==> src/rtl/aes_round_sequencer.sv <==
// Control FSM for the iterative AES round datapath: key expansion into the round-key RAM,
// initial AddRoundKey, then Nr rounds (encrypt or decrypt), caching the expanded schedule.
module aes_round_sequencer #(
  parameter int unsigned RK_AW  = 4,
  parameter int unsigned NR_128 = 10,
  parameter int unsigned NR_192 = 12,
  parameter int unsigned NR_256 = 14
) (
  input  logic             clk,
  input  logic             reset,
  input  logic             start,
  input  logic             decrypt,
  input  logic [1:0]       key_size,
  input  logic             new_key,
  input  logic             abort,
  output logic             busy,
  output logic             done,
  output logic             error,
  output logic             rk_we,
  output logic [RK_AW-1:0] rk_addr,
  output logic             ld_in,
  output logic             rnd_en,
  output logic             rnd_last,
  output logic             inv,
  output logic             out_we
);

  localparam logic [2:0] S_IDLE  = 3'd0;
  localparam logic [2:0] S_KEXP  = 3'd1;
  localparam logic [2:0] S_LOAD  = 3'd2;
  localparam logic [2:0] S_ROUND = 3'd3;
  localparam logic [2:0] S_DONE  = 3'd4;

  localparam logic [1:0]       KS_ILLEGAL = 2'b11;
  localparam logic [RK_AW-1:0] ADDR_ONE   = RK_AW'(1);

  logic [2:0]       state_q, state_d;
  logic [RK_AW-1:0] addr_q, addr_d;
  logic             dec_q, dec_d;
  logic [1:0]       ks_op_q, ks_op_d;     // key size of the operation in flight
  logic [1:0]       ks_key_q, ks_key_d;   // key size the cached schedule was expanded for
  logic             key_valid_q, key_valid_d;
  logic             error_q, error_d;
  logic [RK_AW-1:0] nr;
  logic             round_last;

  always_comb begin
    case (ks_op_q)
      2'b01:   nr = RK_AW'(NR_192);
      2'b10:   nr = RK_AW'(NR_256);
      default: nr = RK_AW'(NR_128);
    endcase
  end

  // Encrypt walks keys upward ending at Nr; decrypt walks downward ending at 0.
  assign round_last = dec_q ? (addr_q == '0) : (addr_q == nr);

  always_comb begin
    state_d     = state_q;
    addr_d      = addr_q;
    dec_d       = dec_q;
    ks_op_d     = ks_op_q;
    ks_key_d    = ks_key_q;
    key_valid_d = key_valid_q;
    error_d     = 1'b0;

    case (state_q)
      S_IDLE: begin
        if (start) begin
          if (key_size == KS_ILLEGAL) begin
            error_d = 1'b1;
          end else begin
            dec_d   = decrypt;
            ks_op_d = key_size;
            if (new_key || !key_valid_q || (key_size != ks_key_q)) begin
              state_d = S_KEXP;
              addr_d  = '0;
            end else begin
              state_d = S_LOAD;
            end
          end
        end
      end
      S_KEXP: begin
        if (addr_q == nr) begin
          key_valid_d = 1'b1;
          ks_key_d    = ks_op_q;
          state_d     = S_LOAD;
        end else begin
          addr_d = addr_q + ADDR_ONE;
        end
      end
      S_LOAD: begin
        state_d = S_ROUND;
        addr_d  = dec_q ? (nr - ADDR_ONE) : ADDR_ONE;
      end
      S_ROUND: begin
        if (round_last) begin
          state_d = S_DONE;
        end else begin
          addr_d = dec_q ? (addr_q - ADDR_ONE) : (addr_q + ADDR_ONE);
        end
      end
      S_DONE: begin
        state_d = S_IDLE;
      end
      default: begin
        state_d = S_IDLE;
      end
    endcase

    // A partially written schedule must never be reused.
    if (abort && (state_q != S_IDLE)) begin
      state_d = S_IDLE;
      if (state_q == S_KEXP) begin
        key_valid_d = 1'b0;
      end
    end
  end

  always_ff @(posedge clk or posedge reset) begin
    if (reset) begin
      state_q     <= S_IDLE;
      addr_q      <= '0;
      dec_q       <= 1'b0;
      ks_op_q     <= 2'b00;
      ks_key_q    <= 2'b00;
      key_valid_q <= 1'b0;
      error_q     <= 1'b0;
    end else begin
      state_q     <= state_d;
      addr_q      <= addr_d;
      dec_q       <= dec_d;
      ks_op_q     <= ks_op_d;
      ks_key_q    <= ks_key_d;
      key_valid_q <= key_valid_d;
      error_q     <= error_d;
    end
  end

  always_comb begin
    busy     = (state_q == S_KEXP) || (state_q == S_LOAD) || (state_q == S_ROUND);
    rk_we    = (state_q == S_KEXP);
    ld_in    = (state_q == S_LOAD);
    rnd_en   = (state_q == S_ROUND);
    rnd_last = (state_q == S_ROUND) && round_last;
    done     = (state_q == S_DONE);
    out_we   = (state_q == S_DONE);
    inv      = dec_q;
    error    = error_q;
    case (state_q)
      S_KEXP, S_ROUND: rk_addr = addr_q;
      S_LOAD:          rk_addr = dec_q ? nr : '0;
      default:         rk_addr = '0;
    endcase
  end

endmodule
==> config.mk <==
export PLATFORM = ihp-sg13g2
export DESIGN_NAME = aes_round_sequencer
export DESIGN_NICKNAME = d
export VERILOG_FILES = /design/src/rtl/aes_round_sequencer.sv
export SDC_FILE = /design/constraint.sdc
export NUM_CORES = 1
export LEC_CHECK = 0
export BUFFER_PORTS_ARGS = -buffer_cell sg13g2_buf_2
export CAP_MARGIN = 20
export CORE_MARGIN = 22
export CORE_UTILIZATION = 45
export DETAILED_ROUTE_END_ITERATION = 8
export HOLD_SLACK_MARGIN = 0.12
export PLACE_DENSITY = 0.77
export RECOVER_POWER = 50
export SYNTH_ARGS = -nofsm -noshare
export SYNTH_HDL_FRONTEND = slang
export SYNTH_SLANG_ARGS = --single-unit
==> constraint.sdc <==
create_clock -name clk -period 1.3 [get_ports clk]
set_clock_uncertainty 0.2 [all_clocks]
set_input_delay 0.065 -clock clk [delete_from_list [all_inputs] [get_ports clk]]
set_output_delay 0.065 -clock clk [all_outputs]
set_load 0.05 [all_outputs]
==> parameters.txt, run 1 <==
Parameter                              Value

Route
  Total Wirelength ... 4.26 mm
  Number of remaining DRC errors ... 0
  Routed wirelength normalized by instance count ... 21.2 um
  DRC violation total after the first TritonRoute iteration ... 126
  Total via count in the routed design ... 1,166
  Initial DRT Pass Iterations ... 4
  Number of vias per cell ... 5.80
  Antenna violation net count after detailed routing ... 0

Global routing
  Antenna violations before repair ... 0
  Overall fraction of global-route tracks in use ... 0.0477
  Congestion Overflow GR ... 0
  Largest net degree at the start of global routing ... 9
  Wire length of the first global-routing pass ... 6.56 mm
  Via count of the first global-routing pass ... approximately 1,100

Logic synthesis
  Seq cells post-synth ... 14
  Synth cell types ... 31
  Synth area leaders ... sg13g2_dfrbpq_1, sg13g2_nor2_1, sg13g2_mux2_1
  Area share of the largest cell type after synthesis ... 0.355
  Synthesized instance count ... between 100 and 150
  Mapped cell area ... between 1500 and 2000 um^2
  Register area share after synthesis ... 0.355
  Yosys top cell by area ... sg13g2_dfrbpq_1
  Syn Nets ... between 100 and 150
  Avg Inst Size Synth ... 14.4 um^2
  Synthesis Warnings ... 1

Place
  Total half-perimeter wirelength after legalization and detailed placement ... 3.18 mm
  Post-placement cell count ... roughly 180
  DP Worst Slack ... -0.121 ns
  Placed standard-cell area ... around 2200 um^2
  # port buffers ... 20
  Final Wtd Congestion ... 0.504

Layout
  Synth-to-Final Area Change ... 33.9%
  Sequential cell area ... approximately 700 um^2
  Final net count ... 210
  Multi-input combinational cell area ... 1140 um^2
  Number of fill cells in the layout ... 217
  Post-route design area ... 2590 um^2
  Fraction of final layout cells sized beyond drive strength 1 ... 0.269
  Number of inserted diodes ... 0
  Post-layout instance count excluding filler cells ... 201

Timing
  Worst-case headroom to the max-slew limit ... 0.902
  Final worst slack ... -0.108 ns
  Transition time at the pin with the least slew margin ... 0.245 ns
  Fin crit share ... 1.08
  Shortest clock period the worst path allows after layout ... 1.41 ns
  Max-fanout violation count ... 0
  RSZ-0062 raised after global routing ... yes
  Maximum clock frequency ... roughly 0.7 GHz
  Final setup vio count ... 10
  Hold violation total from the final report ... 0
  Max-slew violations ... 0

Floorplan
  Number of well taps ... 0
  Overall die width ... 110 um
  Die Ht ... 110 um
  Effective utilization at floorplan ... 0.461
  Ports placed on the boundary ... 21
  Total Die Area ... 12,000 um^2
  Number of placement rows ... 17
  Core area ... 4190 um^2

Min path
  Min-Delay Path Class ... in2reg

Status
  Run status ... finished, violations left
  Violated checks ... negative setup slack

Run
  # Max-Cap Violations ... 0

Power
  Worst supply voltage drop on vdd ... 8810 uV
  Leak pwr ... between 100 and 150 nW
  Pwr dens ... 945 nW/um^2

Clock tree
  Clock root buffer ... sg13g2_buf_2
  H-tree level count ... 1
  Clock Pin Slew Worst Setup and Hold Paths ... 0.08 ns
  Clk buf depth ... 2
  CTS tree ... done
  Number of CTS-inserted buffers ... 3
  Num Clock Sinks ... 14
  Later-pin clock latency in the skew report ... 0.18 ns

Critical path
  Worst path arrival time ... about 1.3 ns
  Highest net fanout along the worst path ... 5
  Setup crit start kind ... flip-flop
  Critical Setup Path Class ... reg2reg
  Kind of end point of the critical path ... flip-flop
  Required time of the critical path ... approximately 1.2 ns
[registers in the layout, indices dropped and copies added (netlist names)]
name,flops
inv,1
ks_op_q,2
key_valid_q,1
state_q,3
error,1
ks_key_q,2
addr_q,4
[metrics by stage]
stage | power (W) | TNS, ns | hold slack [ns] | utilization
floorplan | 0.00187 | -0.176 | -0.0553 | -
global placement | 0.00210 | -0.383 | 0.0567 | 0.536
detailed placement | 0.00214 | -0.549 | 0.0616 | 0.536
CTS | 0.00236 | -0.608 | 0.112 | 0.590
global route | 0.00260 | -1.60 | 0.145 | 0.617
finish | 0.00245 | -0.859 | 0.107 | 0.617
[critical path, stage by stage (launching register included)]
cell and delay (ns):
sg13g2_dfrbpq_2 0.23, sg13g2_nor2b_2 0.12, sg13g2_nand3b_1 0.11, sg13g2_a21o_2 0.17, sg13g2_a221oi_1 0.14, sg13g2_buf_2 0.13, sg13g2_nor2_2 0.06, sg13g2_mux2_1 0.14
[timing repair]
action                     in CTS  in global routing
setup buffers                   7                  6
hold endpoints to repair       14                  0
pin swaps                       3                 11
setup endpoints to repair      12                 18
resized for setup               5                 17
hold buffers                    7                  0
[layout make-up]
| cell class | count | area share |
|---|---|---|
| clock buffer | 4 | 0.0133 |
| inverter | 7 | 0.0154 |
| multi-input combinational | 105 | 0.441 |
| sequential | 14 | 0.270 |
| timing repair buffer | 71 | 0.260 |
[cells by family after synthesis]
| group | Yosys count | share of synthesized area |
|---|---|---|
| xor gates and xnor gates | 5 | 0.0375 |
| and+or+nand+nor | 67 | 0.306 |
| buffers and inverters | 15 | 0.0826 |
| AOI/OAI and AO/OA | 24 | 0.132 |
| DFF | 14 | 0.355 |
| muxes | 9 | 0.0873 |
[routing by layer]
layer | track usage | wire length (um) | up-vias
Metal5 | 0 | 0 | -
Metal4 | 0.00120 | 181 | 0
Metal3 | 0.0666 | 1740 | 42
Metal2 | 0.132 | 2340 | 521
Metal1 | - | - | 603
[cell usage after synthesis, drive strengths merged]
cell    count
or3         2
buf         8
inv         7
nor2b       6
nor2       20
and3        1
dfrbpq     14
nand4       1
nand3b      3
a21oi       5
nand3       4
and2        5
nand2      10
nor3        5
a221oi      3
xnor2       2
a21o        3
nand2b      4
nor4        3
a22oi       5
xor2        3
or2         3
mux2        9
o21ai       8
[power by group]
group | total (W) | switching (W) | internal [W]
Combinational | 0.00143 | 0.000783 | 0.000643
Clock | 0.000149 | 0.0000940 | 0.0000553
Sequential | 0.000873 | 0.0000833 | 0.000789
Total | 0.00245 | 0.000960 | 0.00149
[final timing paths]
kind	startpoint	endpoint	slack, ns	cells past startpoint
min	new_key	state_q[1]$_DFFE_PP0P_	0.11	7
max reg2reg	ks_op_q[0]$_DFFE_PP0P_	addr_q[1]$_DFFE_PP0P_	-0.11	7
min reg2reg	key_valid_q$_DFF_PP0_	key_valid_q$_DFF_PP0_	0.18	3
max in group asynchronous	reset	error$_DFF_PP0_	0.18	4
max	ks_op_q[0]$_DFFE_PP0P_	addr_q[1]$_DFFE_PP0P_	-0.11	7
min in group asynchronous	reset	addr_q[1]$_DFFE_PP0P_	0.40	3
[layout by cell type, fill, tap and decap left out, types with 6 or more instances in the layout]
| cell type | n |
|---|---|
| sg13g2_nand2_1 | 8 |
| sg13g2_inv_1 | 6 |
| sg13g2_dfrbpq_2 | 7 |
| sg13g2_nor2_1 | 16 |
| sg13g2_buf_2 | 24 |
| sg13g2_dlygate4sd3_1 | 7 |
| sg13g2_o21ai_1 | 8 |
| sg13g2_mux2_1 | 6 |
| sg13g2_buf_1 | 40 |
| sg13g2_dfrbpq_1 | 7 |
No activity file was read; power rests on OpenSTA's default activity.
==> inputs of run 2 (changes only) <==
ABC_AREA = 1   (was unset)
PLACE_DENSITY = 0.78   (was 0.77)
==> run 2 against run 1 <==
The flow still finishes with violations (negative setup slack). Register-to-register slack gained 0.06 ns. Non-clock buffer count is 12 lower. Synthesized area shrank 4.7%. Critical path depth up 6. Synthesized cell count is 14% higher. First-iteration DRC count is 26% higher. Core utilization rose by 4.6 points. Global-route usage up 0.58 points. Critical endpoint is now addr_q[2]$_DFFE_PP0P_. Die area fell by 2.8%. Sequential share of layout area increased by 0.38 points. Total power is 11% higher. Highest routed layer unchanged.
==> parameters.txt, run 2 <==
Parameter                              Value

Status
  Run status ... finished, violations left
  Violated checks ... negative setup slack

Min path
  Min-Delay Path Class ... reg2reg
  Worst hold stages ... 2

Logic synthesis
  Synth area leaders ... sg13g2_dfrbpq_1, sg13g2_nand2_1, sg13g2_nand3_1
  Synth cell types ... 22
  Syn Nets ... 161
  Synthesis Warnings ... 1
  Mapped cell area ... ~1800 um^2
  Seq cells post-synth ... 14
  Most numerous cell in the Yosys netlist ... sg13g2_nand2_1
  Register area share after synthesis ... 0.372
  Synthesized instance count ... around 150
  Primary FF master, synth ... sg13g2_dfrbpq_1
  Most frequent cells after synthesis ... sg13g2_nand2_1, sg13g2_nand3_1, sg13g2_nor2_1
  Yosys top cell by area ... sg13g2_dfrbpq_1
  Area share of the largest cell type after synthesis ... 0.372
  Avg Inst Size Synth ... 12.0 um^2

Layout
  Post-layout instance count excluding filler cells ... roughly 220
  Number of inserted diodes ... 0
  Max reg flops ... 4
  Number of fill cells in the layout ... 196
  Register ranked first by flip-flop count ... addr_q
  Multi-input combinational cell area ... 1090 um^2
  Final Core Density ... 0.663
  Most common cell after layout, fill and taps aside ... sg13g2_nand2_1
  Synth-to-Final Area Change ... 38.9%
  Final net count ... around 220
  Sequential cell area ... about 700 um^2
  Regs by FF count ... addr_q (4), state_q (3)
  Fraction of final layout cells sized beyond drive strength 1 ... 0.326
  Leading cell types in the layout, fill and taps excluded ... sg13g2_nand2_1, sg13g2_buf_1, sg13g2_buf_2, sg13g2_nand3_1

Route
  Initial DRT Pass Iterations ... 4
  Total via count in the routed design ... 1,262
  Routed wirelength normalized by instance count ... ~22 um
  DRC violation total after the first TritonRoute iteration ... 159
  Total Wirelength ... 4.71 mm
  Number of remaining DRC errors ... 0
  Antenna violation net count after detailed routing ... 0
  Number of vias per cell ... 5.87

Power
  Pwr dens ... approximately 1100 nW/um^2
  Power after layout ... 0.00273 W
  Worst supply voltage drop on vdd ... 18,500 uV
  Leak pwr ... 98.6 nW

Timing
  Shortest clock period the worst path allows after layout ... 1.35 ns
  Maximum clock frequency ... about 0.74 GHz
  Hold violation total from the final report ... 0
  Final setup vio count ... 6
  Max-fanout violation count ... 0
  RSZ-0062 raised after global routing ... yes
  Worst Hold Margin ... 0.115 ns
  Max-slew violations ... 0
  Transition time at the pin with the least slew margin ... about 0.22 ns
  Worst-case headroom to the max-slew limit ... 0.914
  Fin crit share ... 1.04
  Final worst slack ... -0.0514 ns

Clock tree
  Clk buf depth ... 2
  Clock root buffer ... sg13g2_buf_2
  Num Clock Sinks ... 14
  CTS tree ... done
  Number of CTS-inserted buffers ... 3
  Later-pin clock latency in the skew report ... about 0.18 ns
  H-tree level count ... 1
  Clock Pin Slew Worst Setup and Hold Paths ... 0.09 ns

Critical path
  Required time of the critical path ... between 1 and 1.5 ns
  Highest net fanout along the worst path ... 6
  Setup crit start kind ... flip-flop
  Depth of the worst register-to-register path ... 13
  Critical Setup Path Class ... reg2reg
  Kind of end point of the critical path ... flip-flop
  Worst path arrival time ... 1.22 ns

Floorplan
  Number of well taps ... 0
  Number of placement rows ... 16
  Effective utilization at floorplan ... 0.477
  Ports placed on the boundary ... 21
  Total Die Area ... 11,700 um^2
  Core area ... 3860 um^2
  Die Ht ... 108 um
  Overall die width ... ~110 um

Global routing
  Overall fraction of global-route tracks in use ... 0.0535
  Via count of the first global-routing pass ... 1,129
  Global-route Metal3 utilization ... 0.0650
  Congestion Overflow GR ... 0
  GRT Metal2 Usage ... 0.158
  Wire length of the first global-routing pass ... 7.11 mm
  Most used routing layer in global routing ... Metal2
  Global-route track usage on Metal4 ... 0.00444
  Antenna violations before repair ... 0
  Largest net degree at the start of global routing ... 9

Run
  # Max-Cap Violations ... 0

Place
  Post-placement cell count ... 182
  Final Wtd Congestion ... 0.488
  # port buffers ... 20
  DP Worst Slack ... -0.0105 ns
  Total half-perimeter wirelength after legalization and detailed placement ... roughly 3.2 mm
-- run 2: cell count changes after synthesis, sizes merged, moves of 3 or more --
| cell | change |
|---|---|
| a21o | -3 |
| inv | +13 |
| a22oi | -4 |
| or2 | -3 |
| a21oi | +4 |
| mux2 | -9 |
| nand2 | +36 |
| buf | -7 |
| and2 | -3 |
| nor2b | -5 |
| nor4 | -3 |
| a221oi | -3 |
| nand3 | +15 |
| nand3b | -3 |
-- run 2: metal layers --
layer,vias to the layer above,wire length [um]
Metal1,624,-
Metal2,557,2580
Metal3,81,1730
Metal4,0,402
Metal5,-,0
-- run 2: power by group --
group          switching, W  total, W  internal (W)
logic              0.000985   0.00159      0.000608
clock network     0.0000914  0.000147     0.0000552
registers          0.000150  0.000985      0.000836
-- run 2: metrics by stage --
stage / area (um^2) / TNS (ns)
final: 2560 / -0.260
after global routing: 2560 / -1.21
after CTS: 2380 / -0.0867
after detailed placement: 2110 / -0.0112
after global placement: 2110 / 0
after floorplan: 1860 / -0.439
-- run 2: path summary, 6_finish.rpt --
check | start | endpoint | slack (ns)
setup / recovery | ks_op_q[1]$_DFFE_PP0P_ | addr_q[2]$_DFFE_PP0P_ | -0.05
hold / removal | key_valid_q$_DFF_PP0_ | key_valid_q$_DFF_PP0_ | 0.12
setup reg to reg | ks_op_q[1]$_DFFE_PP0P_ | addr_q[2]$_DFFE_PP0P_ | -0.05
hold reg to reg | key_valid_q$_DFF_PP0_ | key_valid_q$_DFF_PP0_ | 0.12
max in group asynchronous | reset | addr_q[0]$_DFFE_PP0P_ | 0.27
min in group asynchronous | reset | ks_op_q[1]$_DFFE_PP0P_ | 0.42
-- run 2: logic make-up after synthesis --
| logic type | synth area share |
|---|---|
| flip-flops | 0.372 |
| AND/OR/NAND/NOR | 0.427 |
| buffers and inverters | 0.0719 |
| AO/OA/AOI/OAI | 0.0895 |
| XOR/XNOR | 0.0394 |
-- run 2: layout make-up --
| class | instances | area share |
|---|---|---|
| sequential | 14 | 0.274 |
| inverter | 20 | 0.0510 |
| timing repair buffer | 59 | 0.237 |
| multi-input combinational | 118 | 0.425 |
| clock buffer | 4 | 0.0135 |
-- run 2: critical path: stages, from the launching register on --
cell             delay [ns]
sg13g2_dfrbpq_2        0.25
sg13g2_inv_2           0.05
sg13g2_nand2_2         0.05
sg13g2_nand2_2         0.04
sg13g2_nand2_2         0.04
sg13g2_nor2b_2         0.07
sg13g2_nand2_2         0.07
sg13g2_nand2_2         0.03
sg13g2_nand3_1         0.08
sg13g2_buf_2           0.10
sg13g2_buf_2           0.10
sg13g2_nand2_2         0.07
sg13g2_nand2_1         0.06
sg13g2_nand2_1         0.03
-- run 2: repair_timing --
item,4_1_cts,5_1_grt
endpoints found under the hold margin,15,0
hold buffers,8,0
setup endpoints to repair,7,15
pin swaps,5,8
resized for setup,12,18
setup buffers,8,13
==> inputs of run 3 (changes only) <==
BUFFER_PORTS_ARGS = -buffer_cell sg13g2_buf_4   (was -buffer_cell sg13g2_buf_2)
==> run 3 against run 2 <==
The run still ends with negative setup slack unresolved. Largest cell class unchanged. Maximum frequency grew 0.21%. Sequential share of layout area rose by 0.30 points. Critical path type unchanged. Register-to-register slack about the same.
==> parameters.txt, run 3 (synthesis gave the netlist of run 2 again) <==
Parameter                              Value

Layout
  Fraction of final layout cells sized beyond drive strength 1 ... 0.280
  Post-layout instance count excluding filler cells ... 207
  Number of fill cells in the layout ... 188
  Post-route design area ... approximately 2500 um^2
  Regs by FF count ... addr_q (4), state_q (3)
  Leading cell types in the layout, fill and taps excluded ... sg13g2_nand2_1, sg13g2_buf_1, sg13g2_nand3_1, sg13g2_buf_4, sg13g2_nor2_1
  Number of inserted diodes ... 0
  Synth-to-Final Area Change ... 37.0%
  Final net count ... 216
  Register ranked first by flip-flop count ... addr_q
  Max reg flops ... 4
  Multi-input combinational cell area ... 1060 um^2
  Sequential cell area ... 699 um^2
  Most common cell after layout, fill and taps aside ... sg13g2_nand2_1

Global routing
  Antenna violations before repair ... 0
  Largest net degree at the start of global routing ... 9
  Via count of the first global-routing pass ... 1,085
  Overall fraction of global-route tracks in use ... 0.0493
  Wire length of the first global-routing pass ... 6.57 mm
  Congestion Overflow GR ... 0

Place
  Total half-perimeter wirelength after legalization and detailed placement ... approximately 3.1 mm
  Post-placement cell count ... 182
  Placed standard-cell area ... 2220 um^2
  # port buffers ... 20
  Final Wtd Congestion ... 0.483

Run
  # Max-Cap Violations ... 0

Floorplan
  Number of placement rows ... 16
  Ports placed on the boundary ... 21
  Die Ht ... roughly 110 um
  Effective utilization at floorplan ... 0.477
  Number of well taps ... 0
  Core area ... 3860 um^2
  Overall die width ... 108 um
  Total Die Area ... 11,700 um^2

Route
  Routed wirelength normalized by instance count ... 20.6 um
  Number of vias per cell ... ~5.7
  Total Wirelength ... ~4.3 mm
  DRC violation total after the first TritonRoute iteration ... 97
  Initial DRT Pass Iterations ... 4
  Total via count in the routed design ... between 1,000 and 1,500
  Number of remaining DRC errors ... 0
  Antenna violation net count after detailed routing ... 0

Timing
  Maximum clock frequency ... about 0.74 GHz
  Fin crit share ... 1.04
  Shortest clock period the worst path allows after layout ... 1.35 ns
  RSZ-0062 raised after global routing ... yes
  Worst Hold Margin ... 0.114 ns
  Final worst slack ... -0.0486 ns
  Max-slew violations ... 0
  Final setup vio count ... 9
  Hold violation total from the final report ... 0
  Transition time at the pin with the least slew margin ... ~0.22 ns
  Max-fanout violation count ... 0
  Final setup TNS ... -0.330 ns
  Worst-case headroom to the max-slew limit ... 0.912

Clock tree
  Clk buf depth ... 2
  Num Clock Sinks ... 14
  Later-pin clock latency in the skew report ... 0.18 ns
  H-tree level count ... 1
  Clock root buffer ... sg13g2_buf_2
  Number of CTS-inserted buffers ... 3
  Clock Pin Slew Worst Setup and Hold Paths ... 0.09 ns
  CTS tree ... done

Power
  Power after layout ... 0.00259 W
  Pwr dens ... 1030 nW/um^2
  Worst supply voltage drop on vdd ... around 8000 uV
  Leak pwr ... 104 nW

Critical path
  Worst path arrival time ... 1.21 ns
  Setup crit start kind ... flip-flop
  Highest net fanout along the worst path ... 5
  Critical Setup Path Class ... reg2reg
  Required time of the critical path ... 1.16 ns
  R2R Setup Slk ... -0.05 ns
  Kind of end point of the critical path ... flip-flop

Status
  Run status ... finished, violations left
  Violated checks ... negative setup slack

Min path
  Min-Delay Path Class ... reg2reg
-- run 3: cell types whose count changed in the layout (fill, tap and decap cells not counted) --
cell	change
sg13g2_buf_4	+12
sg13g2_buf_8	-1
sg13g2_buf_1	-5
sg13g2_dfrbpq_1	+1
sg13g2_nand2_1	+7
sg13g2_nand2_2	-7
sg13g2_dlygate4sd2_1	+1
sg13g2_dfrbpq_2	-1
sg13g2_buf_2	-15
-- run 3: stage by stage --
stage,util,worst slack (ns)
after detailed placement,0.576,0.0190
after global placement,0.576,0.0599
after floorplan,-,-0.0996
final,0.654,-0.0486
after global routing,0.654,-0.123
after CTS,0.637,-0.0329
-- run 3: critical path, cell delays in order (launching register included) --
cell and delay (ns):
sg13g2_dfrbpq_2 0.25, sg13g2_inv_4 0.04, sg13g2_nor2_1 0.07, sg13g2_nand2_1 0.06
sg13g2_nor2b_2 0.10, sg13g2_nand2_2 0.05, sg13g2_buf_2 0.08, sg13g2_nor2_2 0.06
sg13g2_nor2_2 0.13, sg13g2_nand2_2 0.09, sg13g2_nand2_1 0.05, sg13g2_nand2_1 0.04
-- run 3: power by group --
part / switching [W] / total, W / internal, W
Clock: 0.0000867 / 0.000142 / 0.0000551
Combinational: 0.000916 / 0.00147 / 0.000558
Sequential: 0.000140 / 0.000975 / 0.000834
Total: 0.00114 / 0.00259 / 0.00145
-- run 3: final timing paths --
path                                   startpoint                      to  cells after the start
hold reg to reg             addr_q[3]$_DFFE_PP0P_   addr_q[3]$_DFFE_PP0P_                      2
setup / recovery           ks_op_q[0]$_DFFE_PP0P_   addr_q[0]$_DFFE_PP0P_                     11
hold / removal              addr_q[3]$_DFFE_PP0P_   addr_q[3]$_DFFE_PP0P_                      2
max in group asynchronous                   reset   addr_q[2]$_DFFE_PP0P_                      4
min in group asynchronous                   reset  ks_op_q[0]$_DFFE_PP0P_                      3
setup reg to reg           ks_op_q[0]$_DFFE_PP0P_   addr_q[0]$_DFFE_PP0P_                     11
-- run 3: timing repair --
action | 4_1_cts | 5_1_grt
setup buffers | 6 | 8
pin swaps | 4 | 9
endpoints found under the setup margin | 8 | 15
hold endpoints to repair | 14 | 0
gates resized for setup | 7 | 10
hold buffers | 8 | 0
-- run 3: area by class of cell --
class                   count  area share
repair buffers             51       0.238
clock buffers               4      0.0136
flip-flops and latches     14       0.277
inverters                  20      0.0517
multi-input cells         118       0.420
-- run 3: per-layer routing --
metal	track usage	share of wire	up-vias	wire length (um)
Metal1	-	-	606	-
Metal2	0.146	0.58	536	2480
Metal3	0.0620	0.37	32	1590
Metal4	0.000808	0.043	0	182
Metal5	0	0	-	0
